### src/rtl/vga_timing_pkg.sv
// Shared constants and elaboration-time helpers for the VGA raster timing generator.
package vga_timing_pkg;

    localparam int unsigned DEF_H_ACTIVE = 640;
    localparam int unsigned DEF_H_FRONT  = 16;
    localparam int unsigned DEF_H_SYNC   = 96;
    localparam int unsigned DEF_H_BACK   = 48;
    localparam int unsigned DEF_V_ACTIVE = 480;
    localparam int unsigned DEF_V_FRONT  = 10;
    localparam int unsigned DEF_V_SYNC   = 2;
    localparam int unsigned DEF_V_BACK   = 33;

    function automatic int unsigned clog2(input int unsigned value);
        int unsigned v;
        int unsigned r;
        v = (value > 0) ? value - 1 : 0;
        r = 0;
        while (v > 0) begin
            r++;
            v = v >> 1;
        end
        return r;
    endfunction

    function automatic int unsigned max_u(input int unsigned a, input int unsigned b);
        return (a > b) ? a : b;
    endfunction

    function automatic int unsigned axis_total(input int unsigned active, input int unsigned front,
                                               input int unsigned sync, input int unsigned back);
        return active + front + sync + back;
    endfunction

    function automatic int unsigned sync_start(input int unsigned active, input int unsigned front);
        return active + front;
    endfunction

    function automatic int unsigned sync_end(input int unsigned active, input int unsigned front,
                                             input int unsigned sync);
        return active + front + sync;
    endfunction

endpackage

### src/rtl/vga_axis_counter.sv
// Wrapping 0..TOTAL-1 counter used for both raster axes; wrap flags the incrementing terminal count.
module vga_axis_counter #(
    parameter int unsigned TOTAL = 800,
    parameter int unsigned CW    = 10
) (
    input  logic          clk,
    input  logic          resetn,
    input  logic          inc,
    input  logic          clear,
    output logic [CW-1:0] cnt,
    output logic          wrap
);

    assign wrap = inc && (cnt == CW'(TOTAL - 1));

    always_ff @(posedge clk or negedge resetn) begin
        if (!resetn) begin
            cnt <= '0;
        end else if (clear) begin
            cnt <= '0;
        end else if (inc) begin
            cnt <= wrap ? '0 : cnt + CW'(1);
        end
    end

endmodule

### src/rtl/vga_timing_gen.sv
// Parametrised VGA raster timing generator: pixel divider, h/v counters and a registered decode stage.
module vga_timing_gen
    import vga_timing_pkg::*;
#(
    parameter int unsigned H_ACTIVE = DEF_H_ACTIVE,
    parameter int unsigned H_FRONT  = DEF_H_FRONT,
    parameter int unsigned H_SYNC   = DEF_H_SYNC,
    parameter int unsigned H_BACK   = DEF_H_BACK,
    parameter int unsigned V_ACTIVE = DEF_V_ACTIVE,
    parameter int unsigned V_FRONT  = DEF_V_FRONT,
    parameter int unsigned V_SYNC   = DEF_V_SYNC,
    parameter int unsigned V_BACK   = DEF_V_BACK,
    parameter bit          HS_POL   = 1'b0,
    parameter bit          VS_POL   = 1'b0,
    parameter int unsigned PIX_DIV  = 1,
    localparam int unsigned H_TOTAL = axis_total(H_ACTIVE, H_FRONT, H_SYNC, H_BACK),
    localparam int unsigned V_TOTAL = axis_total(V_ACTIVE, V_FRONT, V_SYNC, V_BACK),
    localparam int unsigned CW      = clog2(max_u(H_TOTAL, V_TOTAL))
) (
    input  logic          clk,
    input  logic          resetn,
    input  logic          enable,
    input  logic          restart,
    output logic [CW-1:0] x,
    output logic [CW-1:0] y,
    output logic          de,
    output logic          blank_n,
    output logic          hsync,
    output logic          vsync,
    output logic          line_start,
    output logic          frame_start,
    output logic          pix_tick
);

    localparam int unsigned DW       = (PIX_DIV > 1) ? clog2(PIX_DIV) : 1;
    localparam int unsigned HS_START = sync_start(H_ACTIVE, H_FRONT);
    localparam int unsigned HS_END   = sync_end(H_ACTIVE, H_FRONT, H_SYNC);
    localparam int unsigned VS_START = sync_start(V_ACTIVE, V_FRONT);
    localparam int unsigned VS_END   = sync_end(V_ACTIVE, V_FRONT, V_SYNC);

    logic [DW-1:0] div;
    logic          tick;
    logic          h_wrap;
    logic [CW-1:0] h_cnt;
    logic [CW-1:0] v_cnt;
    int unsigned   h_u;
    int unsigned   v_u;
    logic          de_d;
    logic          hs_act;
    logic          vs_act;

    assign tick = enable && (div == DW'(PIX_DIV - 1));

    always_ff @(posedge clk or negedge resetn) begin
        if (!resetn) begin
            div <= '0;
        end else if (restart) begin
            div <= '0;
        end else if (enable) begin
            div <= tick ? '0 : div + DW'(1);
        end
    end

    vga_axis_counter #(.TOTAL(H_TOTAL), .CW(CW)) u_h_cnt (
        .clk    (clk),
        .resetn (resetn),
        .inc    (tick),
        .clear  (restart),
        .cnt    (h_cnt),
        .wrap   (h_wrap)
    );

    vga_axis_counter #(.TOTAL(V_TOTAL), .CW(CW)) u_v_cnt (
        .clk    (clk),
        .resetn (resetn),
        .inc    (h_wrap),
        .clear  (restart),
        .cnt    (v_cnt),
        .wrap   ()
    );

    // Compare in 32 bits so sync end values equal to a power-of-two total cannot alias.
    always_comb begin
        h_u    = 32'(h_cnt);
        v_u    = 32'(v_cnt);
        de_d   = (h_u < H_ACTIVE) && (v_u < V_ACTIVE);
        hs_act = (h_u >= HS_START) && (h_u < HS_END);
        vs_act = (v_u >= VS_START) && (v_u < VS_END);
    end

    always_ff @(posedge clk or negedge resetn) begin
        if (!resetn) begin
            x           <= '0;
            y           <= '0;
            de          <= 1'b0;
            hsync       <= ~HS_POL;
            vsync       <= ~VS_POL;
            line_start  <= 1'b0;
            frame_start <= 1'b0;
            pix_tick    <= 1'b0;
        end else if (restart) begin
            x           <= '0;
            y           <= '0;
            de          <= 1'b0;
            hsync       <= ~HS_POL;
            vsync       <= ~VS_POL;
            line_start  <= 1'b0;
            frame_start <= 1'b0;
            pix_tick    <= 1'b0;
        end else begin
            pix_tick    <= tick;
            line_start  <= 1'b0;
            frame_start <= 1'b0;
            if (tick) begin
                x           <= h_cnt;
                y           <= v_cnt;
                de          <= de_d;
                hsync       <= hs_act ? HS_POL : ~HS_POL;
                vsync       <= vs_act ? VS_POL : ~VS_POL;
                line_start  <= (h_cnt == '0);
                frame_start <= (h_cnt == '0) && (v_cnt == '0);
            end
        end
    end

    assign blank_n = de;

endmodule

### config.mk
export PLATFORM = asap7
export DESIGN_NAME = vga_timing_gen
export DESIGN_NICKNAME = d
export VERILOG_FILES = /design/src/rtl/vga_timing_pkg.sv /design/src/rtl/vga_axis_counter.sv /design/src/rtl/vga_timing_gen.sv
export SDC_FILE = /design/constraint.sdc
export NUM_CORES = 1
export LEC_CHECK = 0
export ABC_AREA = 1
export BUFFER_PORTS_ARGS = -buffer_cell BUFx3_ASAP7_75t_R
export CELL_PAD_IN_SITES_DETAIL_PLACEMENT = 1
export CELL_PAD_IN_SITES_GLOBAL_PLACEMENT = 1
export CORE_MARGIN = 1.2
export CORE_UTILIZATION = 48
export CORNER = BC
export CTS_CLUSTER_DIAMETER = 8
export DETAILED_ROUTE_END_ITERATION = 6
export GPL_ROUTABILITY_DRIVEN = 0
export GPL_TIMING_DRIVEN = 1
export PLACE_DENSITY_LB_ADDON = 0.08
export SLEW_MARGIN = 30
export SYNTH_ARGS = -nofsm -noshare
export SYNTH_HDL_FRONTEND = slang
export SYNTH_HIERARCHICAL = 1
export SYNTH_MINIMUM_KEEP_SIZE = 0
export SYNTH_SLANG_ARGS = --single-unit
### constraint.sdc
# times in ps, capacitances in fF
create_clock -name clk -period 350 [get_ports clk]
set_clock_uncertainty 10 [all_clocks]
set_input_delay 17.5 -clock clk [delete_from_list [all_inputs] [get_ports clk]]
set_output_delay 17.5 -clock clk [all_outputs]
set_load 5 [all_outputs]
After elaboration in Yosys (flattened, before gate mapping)
Cells that the tools add are included.
- register bits: 47
- output and inout bits: 27
- bits of input ports: 4
- word-level logic and storage cells: 61
- mux-type cells: 26
- equal/unequal tests: 2
- reductions and logical operators: 12
- bitwise gates (word level): 1
- order comparisons: 6
- add/sub/neg operators: 3
- operator list (kind ; number):
    $mux 10 ; 10
    $add 10x1->10 const B ; 2
    $eq 10x10->1 const B ; 2
    $logic_not 10->1 ; 2
    $lt 10x10->1 const B ; 2
    $lt 10x9->1 const B ; 2
    $mux 1 ; 16
    $ge 10x10->1 const B ; 1
    $ge 10x9->1 const B ; 1
    $logic_and 1x1->1 ; 7
    $reduce_bool 2->1 ; 3
    $add 1x1->1 const B ; 1
    $not 1->1 ; 1

Logic depth before layout (Yosys ltp)
Gate-level depths: netlist of the first run.
- depth after elaboration: 7
- depth in mapped cells: 13
- mapped depth without buffers: 11

Cells and area by module
The synthesis of the first run kept the hierarchy.
- by module, submodules not included (module ; area each (µm²) ; times used ; cells an instance):
    vga_timing_gen ; 20.893 ; 1 ; 149
    vga_axis_counter (u_v_cnt) ; 10.002 ; 1 ; 73
    vga_axis_counter (u_h_cnt) ; 9.754 ; 1 ; 70

Worst setup path before layout of the first run
No wires, ideal clock.
- path kind: register to register
- start: reg div
- end: reg u_v_cnt.cnt[1]
- required time: 325.3 ps
- cell stages (with the launch flop): 13
- library setup time: 14.7 ps
- arrival time: 246.1 ps
- setup slack: 79.3 ps
- path through: DFFASRHQNx1 > NAND2x2 > BUFx12f > BUFx12f > INVx1 > NAND2x1 > NOR3x1 > AND2x4 > NOR2x1 > INVx2 > AND2x2 > OR3x1 > INVx1
- longest elaborated chain between the ends: 7
- RTL lines (element ; line ; source):
    start: declaration ; vga_timing_gen.sv:41 ; logic [DW-1:0] div;
    start signal: assignment ; vga_timing_gen.sv:60 ; div <= tick ? '0 : div + DW'(1);
    $not 1->1 (*) ; vga_timing_gen.sv:52 ; assign tick = enable && (div == DW'(PIX_DIV - 1));
    $logic_and 1x1->1 (*) ; vga_timing_gen.sv:52 ;
    via tick ; vga_timing_gen.sv:42 ; logic tick;
    $logic_and 1x1->1 (*) ; vga_axis_counter.sv:14 ; assign wrap = inc && (cnt == CW'(TOTAL - 1));
    via h_wrap ; vga_timing_gen.sv:43 ; logic h_wrap;
    $logic_and 1x1->1 ; vga_axis_counter.sv:14 ;
    $mux 10 ; vga_axis_counter.sv:22 ; cnt <= wrap ? '0 : cnt + CW'(1);
    $mux 10 ; vga_axis_counter.sv:21 ; end else if (inc) begin
    $mux 10 ; vga_axis_counter.sv:19 ; end else if (clear) begin
    end signal: assignment ; vga_axis_counter.sv:22 ;
    end: declaration ; vga_axis_counter.sv:10 ; output logic [CW-1:0] cnt,
Mark *: on every way through the listed nets, which the timed path passes. The rest lies on a longest branch. The select of a mux whose other input is x is not followed.
A chain may end at the register's enable or synchronous reset.

Worst setup path after layout of the first run
- start: reg div
- end: reg u_v_cnt.cnt[7]
The elaborated chain is that of the path after synthesis.

==> results.sh, run 1 <==
export IMPL_status="finished, final reports clean"
export IMPL_grt_pass1_vias=2515
export IMPL_seq_power_share_pct=42.3
export IMPL_switchingPower_uw=99.67
export IMPL_drc=0
export IMPL_relSlewSlack_pct=52.72
export IMPL_dp_cells=425
export IMPL_grt_start_max_net_pins=46
export IMPL_path_cells="NAND2x2 -> INVx1 -> NAND2x1 -> NOR3x1 -> AND2x4 -> NOR2x1 -> INVx2 -> NAND3x2 -> NOR2x2 -> NOR3x1"
export IMPL_dpl_instance_area_sq_um=46.07
export IMPL_path_max_fanout=6
export IMPL_post_cts_setup_buffers=0
export IMPL_report_final_slew_viol_count=0
export IMPL_grt_overflow=0
export IMPL_cts_sinks=47
export IMPL_max_stage_delay_ps=65
export IMPL_first_pass_iters=2
export IMPL_setup_violations=0
export IMPL_die_area_sq_um=133.8
export IMPL_cp_end_kind="flop"
export IMPL_final_core_util_pct=58.95
export IMPL_hold_ws_ps=2.687
export IMPL_start_util_pct=49.91
export IMPL_fin_crit_sh_pct=72.72
export IMPL_power_frac_clock_pct=42.4
export IMPL_syn_area_sq_um=40.34
export IMPL_tritoncts="done"
export IMPL_fin_area_sq_um=47.65
export IMPL_crit_path_frequent_cell="NOR3x1"
export IMPL_grt_setup_unrepaired="no"
export IMPL_nets=380
export IMPL_finalSetupTns_ps=0
export IMPL_io_pins=31
export IMPL_drt_iter0_drc=58
export IMPL_cp_required_ps=367
export IMPL_hpwl_um=569.2
export IMPL_clk_latency_ps=41
export IMPL_p_comb_share_pct=15.3
export IMPL_cp_start_kind="flop"
export IMPL_tightest_slew_ps=151.3
export IMPL_grt_busiest_layer="M2"
export IMPL_grt_usage_pct=7.314
export IMPL_route_m4_wl_um=57
export IMPL_ys_warn_count=34
export IMPL_ir_worst_vdd_v=0.002537
export IMPL_use_m4_pct=1.509
export IMPL_area_growth_pct=18.11
export IMPL_cp_slowest_cell="DFFASRHQNx1"
export IMPL_path_delay_family="simple AND/OR/NAND/NOR gates"
export IMPL_m3_length_um=379
export IMPL_synth_cells=289
export IMPL_clock_root_buffer="BUFx2"
export IMPL_fp_dieW_um=11.57
export IMPL_coreArea_sq_um=80.83
export IMPL_hold_violations=0
export IMPL_power_leakage_uw=0.02352
export IMPL_detail_route_wl_per_cell_um=1.749
export IMPL_cts_buffers_inserted=5
export IMPL_grt_use_m3_pct=14.47
export IMPL_path_class="reg -> reg"
export IMPL_grt_pass1_wl_mm=1.279
export IMPL_cts_clk_slew_worst_paths_ps=32
export IMPL_num_rows=33
export IMPL_power_density_nw_per_um2=5933
export IMPL_totalWireLength_um=775
export IMPL_num_antenna_cells=0
export IMPL_ant_nets=0
export IMPL_sw_frac_of_total_pct=35.26
export IMPL_internal_power_uw=183.0
export IMPL_m2_length_um=322
export IMPL_die_h_um=11.57
export IMPL_cts_resized=0
export IMPL_viasPerCell=5.941
export IMPL_htree_levels=2
export IMPL_vias=2632
export IMPL_grt_util_m2_pct=18.24
export IMPL_fmax_ghz=3.929
export IMPL_drive_gt1_share_pct=28.65
export IMPL_synth_area_per_cell_sq_um=0.1396
export IMPL_io_buffers=30
export IMPL_min_period_ps=254.5
export IMPL_hold_class="in -> async"
export IMPL_worst_path_buf_inv=2
export IMPL_maxCapViolations=0
export IMPL_cp_arrival_ps=272
export IMPL_stdcell_count=443
export IMPL_cts_buffer_depth=2
## tightest hold or removal path, cell delays in order
cell and delay (ps):
BUFx2 10, BUFx2 12, BUFx2 12, BUFx3 11, BUFx2 15
## metrics by stage
stage	total power [uW]	setup WS, ps
global placement	164.1	105.5
detailed placement	164.2	101.3
finish	282.7	95.47
floorplan	154.7	79.90
CTS	284.8	96.06
global route	291.6	87.07
## power groups by stage
stage / Combinational, uW / Sequential (uW) / Clock [uW]
2_1_floorplan: 31.4 / 123 / 0
3_3_place_gp: 40.8 / 123 / 0
3_5_place_dp: 40.8 / 123 / 0
4_1_cts: 43.3 / 119 / 122
5_1_grt: 45.8 / 120 / 126
6_report: 43.2 / 119 / 120
## state kept, by name, indices dropped and copies added (netlist names)
name / flops
hsync: 1
y: 10
blank_n: 1
pix_tick: 1
frame_start: 1
u_v_cnt/cnt: 10
line_start: 1
div: 1
vsync: 1
x: 10
u_h_cnt/cnt: 10
## layout make-up
class | instances | area (sq um)
fill | 627 | 33.18
multi-input combinational | 168 | 18.37
sequential | 47 | 17.82
timing repair buffer | 41 | 3.441
inverter | 66 | 3.193
tie | 47 | 2.056
tap | 66 | 1.925
clock buffer | 7 | 0.7727
clock inverter | 1 | 0.07290
## layer usage
layer | part of all wire (%) | up-vias
M1 | - | 1015
M2 | 42 | 1493
M3 | 49 | 108
M4 | 7.4 | 16
M5 | 1.9 | 0
M6 | 0 | 0
M7 | 0 | -
## final timing paths
kind	from	endpoint	slack, ps	depth (start not counted)
min	resetn	vsync	3	5
max reg2reg	div	u_v_cnt/cnt[7]	95	10
min reg2reg	x[7]	x[7]	28	1
max in group asynchronous	resetn	u_h_cnt/cnt[5]	258	5
max	div	u_v_cnt/cnt[7]	95	10
min in group clk	restart	u_v_cnt/cnt[7]	7	3
## layout by cell type, fill, tap and decap left out, types with 4 or more instances in the layout
master	instances
OAI21x1	8
AO21x2	7
AND2x2	7
AOI21x1	7
BUFx3	31
NAND2x2	7
NAND2x1	23
NOR3x1	7
NOR2x2	11
INVx1	52
DFFASRHQNx1	47
BUFx2	15
TIEHIx1	47
AND3x1	27
INVx2	10
NOR2x1	26
AO21x1	14
NAND3x1	4
OAI22x1	5
## timing repair
item	CTS	global route
endpoints found under the hold margin	57	0
hold buffers	10	0
endpoints found under the setup margin	0	0
No activity file was read; power rests on OpenSTA's default activity.
==> inputs of run 2 (changes only) <==
--- a/config.mk
+++ b/config.mk
@@ -10,7 +10,7 @@
 export CELL_PAD_IN_SITES_DETAIL_PLACEMENT = 1
 export CELL_PAD_IN_SITES_GLOBAL_PLACEMENT = 1
 export CORE_MARGIN = 1.2
-export CORE_UTILIZATION = 48
+export CORE_UTILIZATION = 43
 export CORNER = BC
 export CTS_CLUSTER_DIAMETER = 8
 export DETAILED_ROUTE_END_ITERATION = 6
==> constraint.sdc (replaced) <==
# times in ps, capacitances in fF
create_clock -name clk -period 220 [get_ports clk]
set_clock_uncertainty 10 [all_clocks]
set_input_delay 11 -clock clk [delete_from_list [all_inputs] [get_ports clk]]
set_output_delay 11 -clock clk [all_outputs]
set_load 5 [all_outputs]
==> run 2 against run 1 <==
  * Hold slack got worse by 0.67 ps
  * Highest routed layer unchanged
  * Clock power rose by 47%
  * Core utilization fell by 5.2 points
  * Critical path depth fell by 1
==> results.sh, run 2 (same netlist as run 1, synthesis figures left out) <==
export IMPL_status="finished, final reports clean"
export IMPL_report_final_slew_viol_count=0
export IMPL_totalWireLength_um=765
export IMPL_min_period_ps=212.4
export IMPL_cp_start_kind="flop"
export IMPL_drive_gt1_share_pct=31.43
export IMPL_stdcell_count=455
export IMPL_drc=0
export IMPL_vias=2607
export IMPL_hpwl_um=572.5
export IMPL_first_pass_iters=3
export IMPL_cts_buffer_depth=2
export IMPL_cts_sinks=47
export IMPL_die_h_um=12.09
export IMPL_switchingPower_uw=153.3
export IMPL_num_antenna_cells=0
export IMPL_fp_dieW_um=12.09
export IMPL_grt_usage_pct=6.593
export IMPL_htree_levels=2
export IMPL_grt_start_max_net_pins=46
export IMPL_io_pins=31
export IMPL_fin_crit_sh_pct=96.54
export IMPL_die_area_sq_um=146.1
export IMPL_finalSetupTns_ps=0
export IMPL_p_total_uw=438.5
export IMPL_drt_iter0_drc=44
export IMPL_area_growth_pct=21.00
export IMPL_grt_overflow=0
export IMPL_power_density_nw_per_um2=8984
export IMPL_path_max_fanout=6
export IMPL_grt_pass1_wl_mm=1.257
export IMPL_ant_nets=0
export IMPL_power_leakage_uw=0.02484
export IMPL_coreArea_sq_um=90.83
export IMPL_tritoncts="done"
export IMPL_num_rows=35
export IMPL_seq_power_share_pct=43.3
export IMPL_cp_required_ps=237
export IMPL_cp_arrival_ps=230
export IMPL_tightest_slew_ps=154.5
export IMPL_fmax_ghz=4.708
export IMPL_relSlewSlack_pct=51.71
export IMPL_nets=388
export IMPL_cts_resized=0
export IMPL_ir_worst_vdd_v=0.003318
export IMPL_start_util_pct=44.41
export IMPL_cts_buffers_inserted=5
export IMPL_final_common_cell="INVx1"
export IMPL_clk_latency_ps=41
export IMPL_most_common_layout_cells="51 x INVx1, 47 x DFFASRHQNx1, 47 x TIEHIx1"
export IMPL_internal_power_uw=285.2
export IMPL_grt_setup_unrepaired="no"
export IMPL_sw_frac_of_total_pct=34.97
export IMPL_viasPerCell=5.730
export IMPL_setup_violations=0
export IMPL_path_class="reg -> reg"
export IMPL_hold_class="in -> reg"
export IMPL_dp_cells=434
export IMPL_detail_route_wl_per_cell_um=1.681
export IMPL_grt_pass1_vias=2508
export IMPL_hold_violations=0
export IMPL_cp_end_kind="flop"
export IMPL_clock_root_buffer="BUFx2"
export IMPL_p_comb_share_pct=16.3
export IMPL_cts_clk_slew_worst_paths_ps=30
export IMPL_power_frac_clock_pct=40.4
export IMPL_n_fill_cell=655
export IMPL_maxCapViolations=0
export IMPL_io_buffers=30
-- run 2: cell count changes in the layout (fill, tap and decap cells not counted), moves of 2 or more --
cell / before / now
NOR2x1: 26 / 24
BUFx2: 15 / 17
BUFx3: 31 / 38
NOR2x2: 11 / 13
-- run 2: repair_timing --
action / CTS / global route
hold endpoints to repair: 62 / 0
endpoints found under the setup margin: 0 / 4
hold buffers: 11 / 0
setup buffers: 0 / 2
-- run 2: final timing paths --
check,start,to,slack [ps],depth (start not counted)
worst max-delay path,u_h_cnt/cnt[0],u_v_cnt/cnt[6],8,9
worst min-delay path,enable,y[4],2,4
worst max register to register,u_h_cnt/cnt[0],u_v_cnt/cnt[6],8,9
max in group asynchronous,resetn,u_h_cnt/cnt[6],125,6
min in group asynchronous,resetn,vsync,7,6
worst min register to register,x[4],x[4],29,1
-- run 2: final cells by class --
class	instances	area (sq um)	area share, %
clock buffers	8	0.7873	1.613
tie cells	47	2.056	4.211
repair buffers	49	4.126	8.453
well taps	70	2.041	4.182
flip-flops and latches	47	17.82	36.50
inverters	66	3.266	6.691
multi-input cells	168	18.72	38.35
-- run 2: worst max-delay path, cell delays in order (launching register included) --
cell	delay, ps
DFFASRHQNx1	57
INVx5	12
NAND2x2	11
NOR2x2	13
AND2x4	20
NOR2x2	13
INVx3	15
NAND3x2	14
NAND2x1	11
AND3x2	21
-- run 2: power groups by stage --
stage,clock network [uW],logic (uW),registers (uW)
after floorplan,0,51.4,196
after global placement,0,66.9,196
after detailed placement,0,67.0,196
after CTS,182,71.4,190
after global routing,189,75.6,190
final,177,71.3,190
-- run 2: metal layers --
layer | share of wire (%) | routed length (um) | up-vias | track usage, %
M7 | 0 | 0 | - | 0
M6 | 0 | 0 | 0 | 0
M5 | 2.4 | 18 | 0 | 1.469
M4 | 4.4 | 34 | 21 | 1.399
M3 | 47 | 362 | 83 | 12.70
M2 | 45 | 348 | 1473 | 16.67
M1 | - | - | 1030 | -
-- run 2: per-stage QoR --
step | hold slack (ps) | setup slack [ps] | cell area (sq um) | utilization, %
global route | 0.3354 | 0.003775 | 48.81 | 53.74
CTS | 1.938 | 3.372 | 48.64 | 53.55
detailed placement | 19.93 | 9.364 | 47.05 | 51.80
global placement | 19.35 | 11.52 | 47.05 | 51.80
floorplan | -24.79 | -23.58 | 42.69 | -
finish | 2.018 | 7.604 | 48.81 | 53.74
==> inputs of run 3 (changes only) <==
--- a/config.mk
+++ b/config.mk
@@ -16,7 +16,7 @@
 export DETAILED_ROUTE_END_ITERATION = 6
 export GPL_ROUTABILITY_DRIVEN = 0
 export GPL_TIMING_DRIVEN = 1
-export PLACE_DENSITY_LB_ADDON = 0.08
+export PLACE_DENSITY_LB_ADDON = 0.1
 export SLEW_MARGIN = 30
 export SYNTH_ARGS = -nofsm -noshare
 export SYNTH_HDL_FRONTEND = slang
==> run 3 against run 2 <==
  * Die area is the same
  * Global-route usage rose by 0.087 points
  * Sequential power barely moved
==> results.sh, run 3 (same netlist as run 1, synthesis figures left out) <==
export IMPL_fp_dieW_um=12.09
export IMPL_grt_usage_pct=6.680
export IMPL_io_buffers=30
export IMPL_area_growth_pct=21.76
export IMPL_path_max_fanout=5
export IMPL_multiInputGateArea_sq_um=18.72
export IMPL_totalWireLength_um=792
export IMPL_cp_required_ps=239
export IMPL_detail_route_wl_per_cell_um=1.729
export IMPL_relSlewSlack_pct=52.00
export IMPL_first_pass_iters=2
export IMPL_power_leakage_uw=0.02518
export IMPL_power_density_nw_per_um2=9217
export IMPL_drive_gt1_share_pct=31.96
export IMPL_finalSetupTns_ps=0
export IMPL_grt_pass1_vias=2524
export IMPL_cp_start_kind="flop"
export IMPL_final_common_cell="INVx1"
export IMPL_dp_cells=433
export IMPL_num_rows=35
export IMPL_hold_violations=0
export IMPL_most_common_layout_cells="51 x INVx1, 47 x DFFASRHQNx1, 47 x TIEHIx1"
export IMPL_cp_end_kind="flop"
export IMPL_final_core_util_pct=54.08
export IMPL_drt_iter0_drc=44
export IMPL_fmax_ghz=4.746
export IMPL_start_util_pct=44.41
export IMPL_nets=391
export IMPL_grt_start_max_net_pins=47
export IMPL_vias=2672
export IMPL_io_pins=31
export IMPL_drc=0
export IMPL_dpl_instance_area_sq_um=46.96
export IMPL_setup_violations=0
export IMPL_report_final_slew_viol_count=0
export IMPL_viasPerCell=5.834
export IMPL_cts_clk_slew_worst_paths_ps=32
export IMPL_clock_root_buffer="BUFx2"
export IMPL_coreArea_sq_um=90.83
export IMPL_n_fill_cell=680
export IMPL_p_total_uw=452.8
export IMPL_tritoncts="done"
export IMPL_hpwl_um=573
export IMPL_grt_pass1_wl_mm=1.264
export IMPL_min_period_ps=210.7
export IMPL_die_h_um=12.09
export IMPL_ir_worst_vdd_v=0.003322
export IMPL_cts_buffers_inserted=5
export IMPL_seqCellArea_sq_um=17.82
export IMPL_hold_class="in -> async"
export IMPL_die_area_sq_um=146.1
export IMPL_htree_levels=2
export IMPL_tightest_slew_ps=153.6
export IMPL_fin_area_sq_um=49.12
export IMPL_path_class="reg -> reg"
export IMPL_cts_sinks=47
export IMPL_fin_crit_sh_pct=95.78
export IMPL_maxCapViolations=0
export IMPL_cts_buffer_depth=2
export IMPL_num_antenna_cells=0
export IMPL_cp_arrival_ps=229
export IMPL_grt_setup_unrepaired="no"
export IMPL_status="finished, final reports clean"
export IMPL_stdcell_count=458
export IMPL_grt_overflow=0
export IMPL_clk_latency_ps=41
export IMPL_ant_nets=0
-- run 3: what timing repair did --
| action | in CTS | in global routing |
|---|---|---|
| setup buffers | 0 | 5 |
| endpoints found under the hold margin | 59 | 0 |
| gates resized for setup | 0 | 0 |
| endpoints found under the setup margin | 0 | 6 |
| hold buffers | 12 | 0 |
-- run 3: worst max-delay path, cell delays in order (launching register included) --
cell and delay [ps]:
DFFASRHQNx1 58, NOR2x2 15, NAND2x2 11, NOR2x2 10
AND2x4 18, NOR2x2 12, INVx3 15, NAND3x2 13
NAND2x1 11, AND3x2 21
-- run 3: routing by layer --
metal	vias to the layer above	wire (um)	GRT usage (%)
M1	1036	-	-
M2	1516	336	16.33
M3	100	387	13.21
M4	20	48	1.183
M5	0	18	1.857
M6	0	0	0
M7	-	0	0
-- run 3: power breakdown --
| group | internal [uW] | total [uW] | switching [uW] |
|---|---|---|---|
| Clock | 85.1 | 192 | 107 |
| Combinational | 19.5 | 70.9 | 51.4 |
| Sequential | 188 | 190 | 2.20 |
| Total | 292 | 453 | 160 |
-- run 3: final cells by class --
cell class | instances | share of cell area, %
sequential | 47 | 36.27
timing repair buffer | 52 | 8.905
tap | 70 | 4.156
multi-input combinational | 168 | 38.11
inverter | 66 | 6.649
clock inverter | 1 | 0.1484
clock buffer | 7 | 1.573
tie | 47 | 4.185
-- run 3: through the flow --
stage	hold WS [ps]	setup WS [ps]
after floorplan	-24.79	-23.58
after global placement	19.46	11.62
after detailed placement	19.32	9.667
after CTS	2.470	4.013
after global routing	3.093	2.709
final	4.571	9.292
-- run 3: path summary, 6_finish.rpt --
kind,from,to,slack [ps],cells after the start
max,u_h_cnt/cnt[2],u_v_cnt/cnt[6],9,9
min,resetn,hsync,5,6
max reg2reg,u_h_cnt/cnt[2],u_v_cnt/cnt[6],9,9
min reg2reg,x[4],x[4],28,1
max in group asynchronous,resetn,vsync,104,6
min in group clk,restart,u_v_cnt/cnt[1],5,4
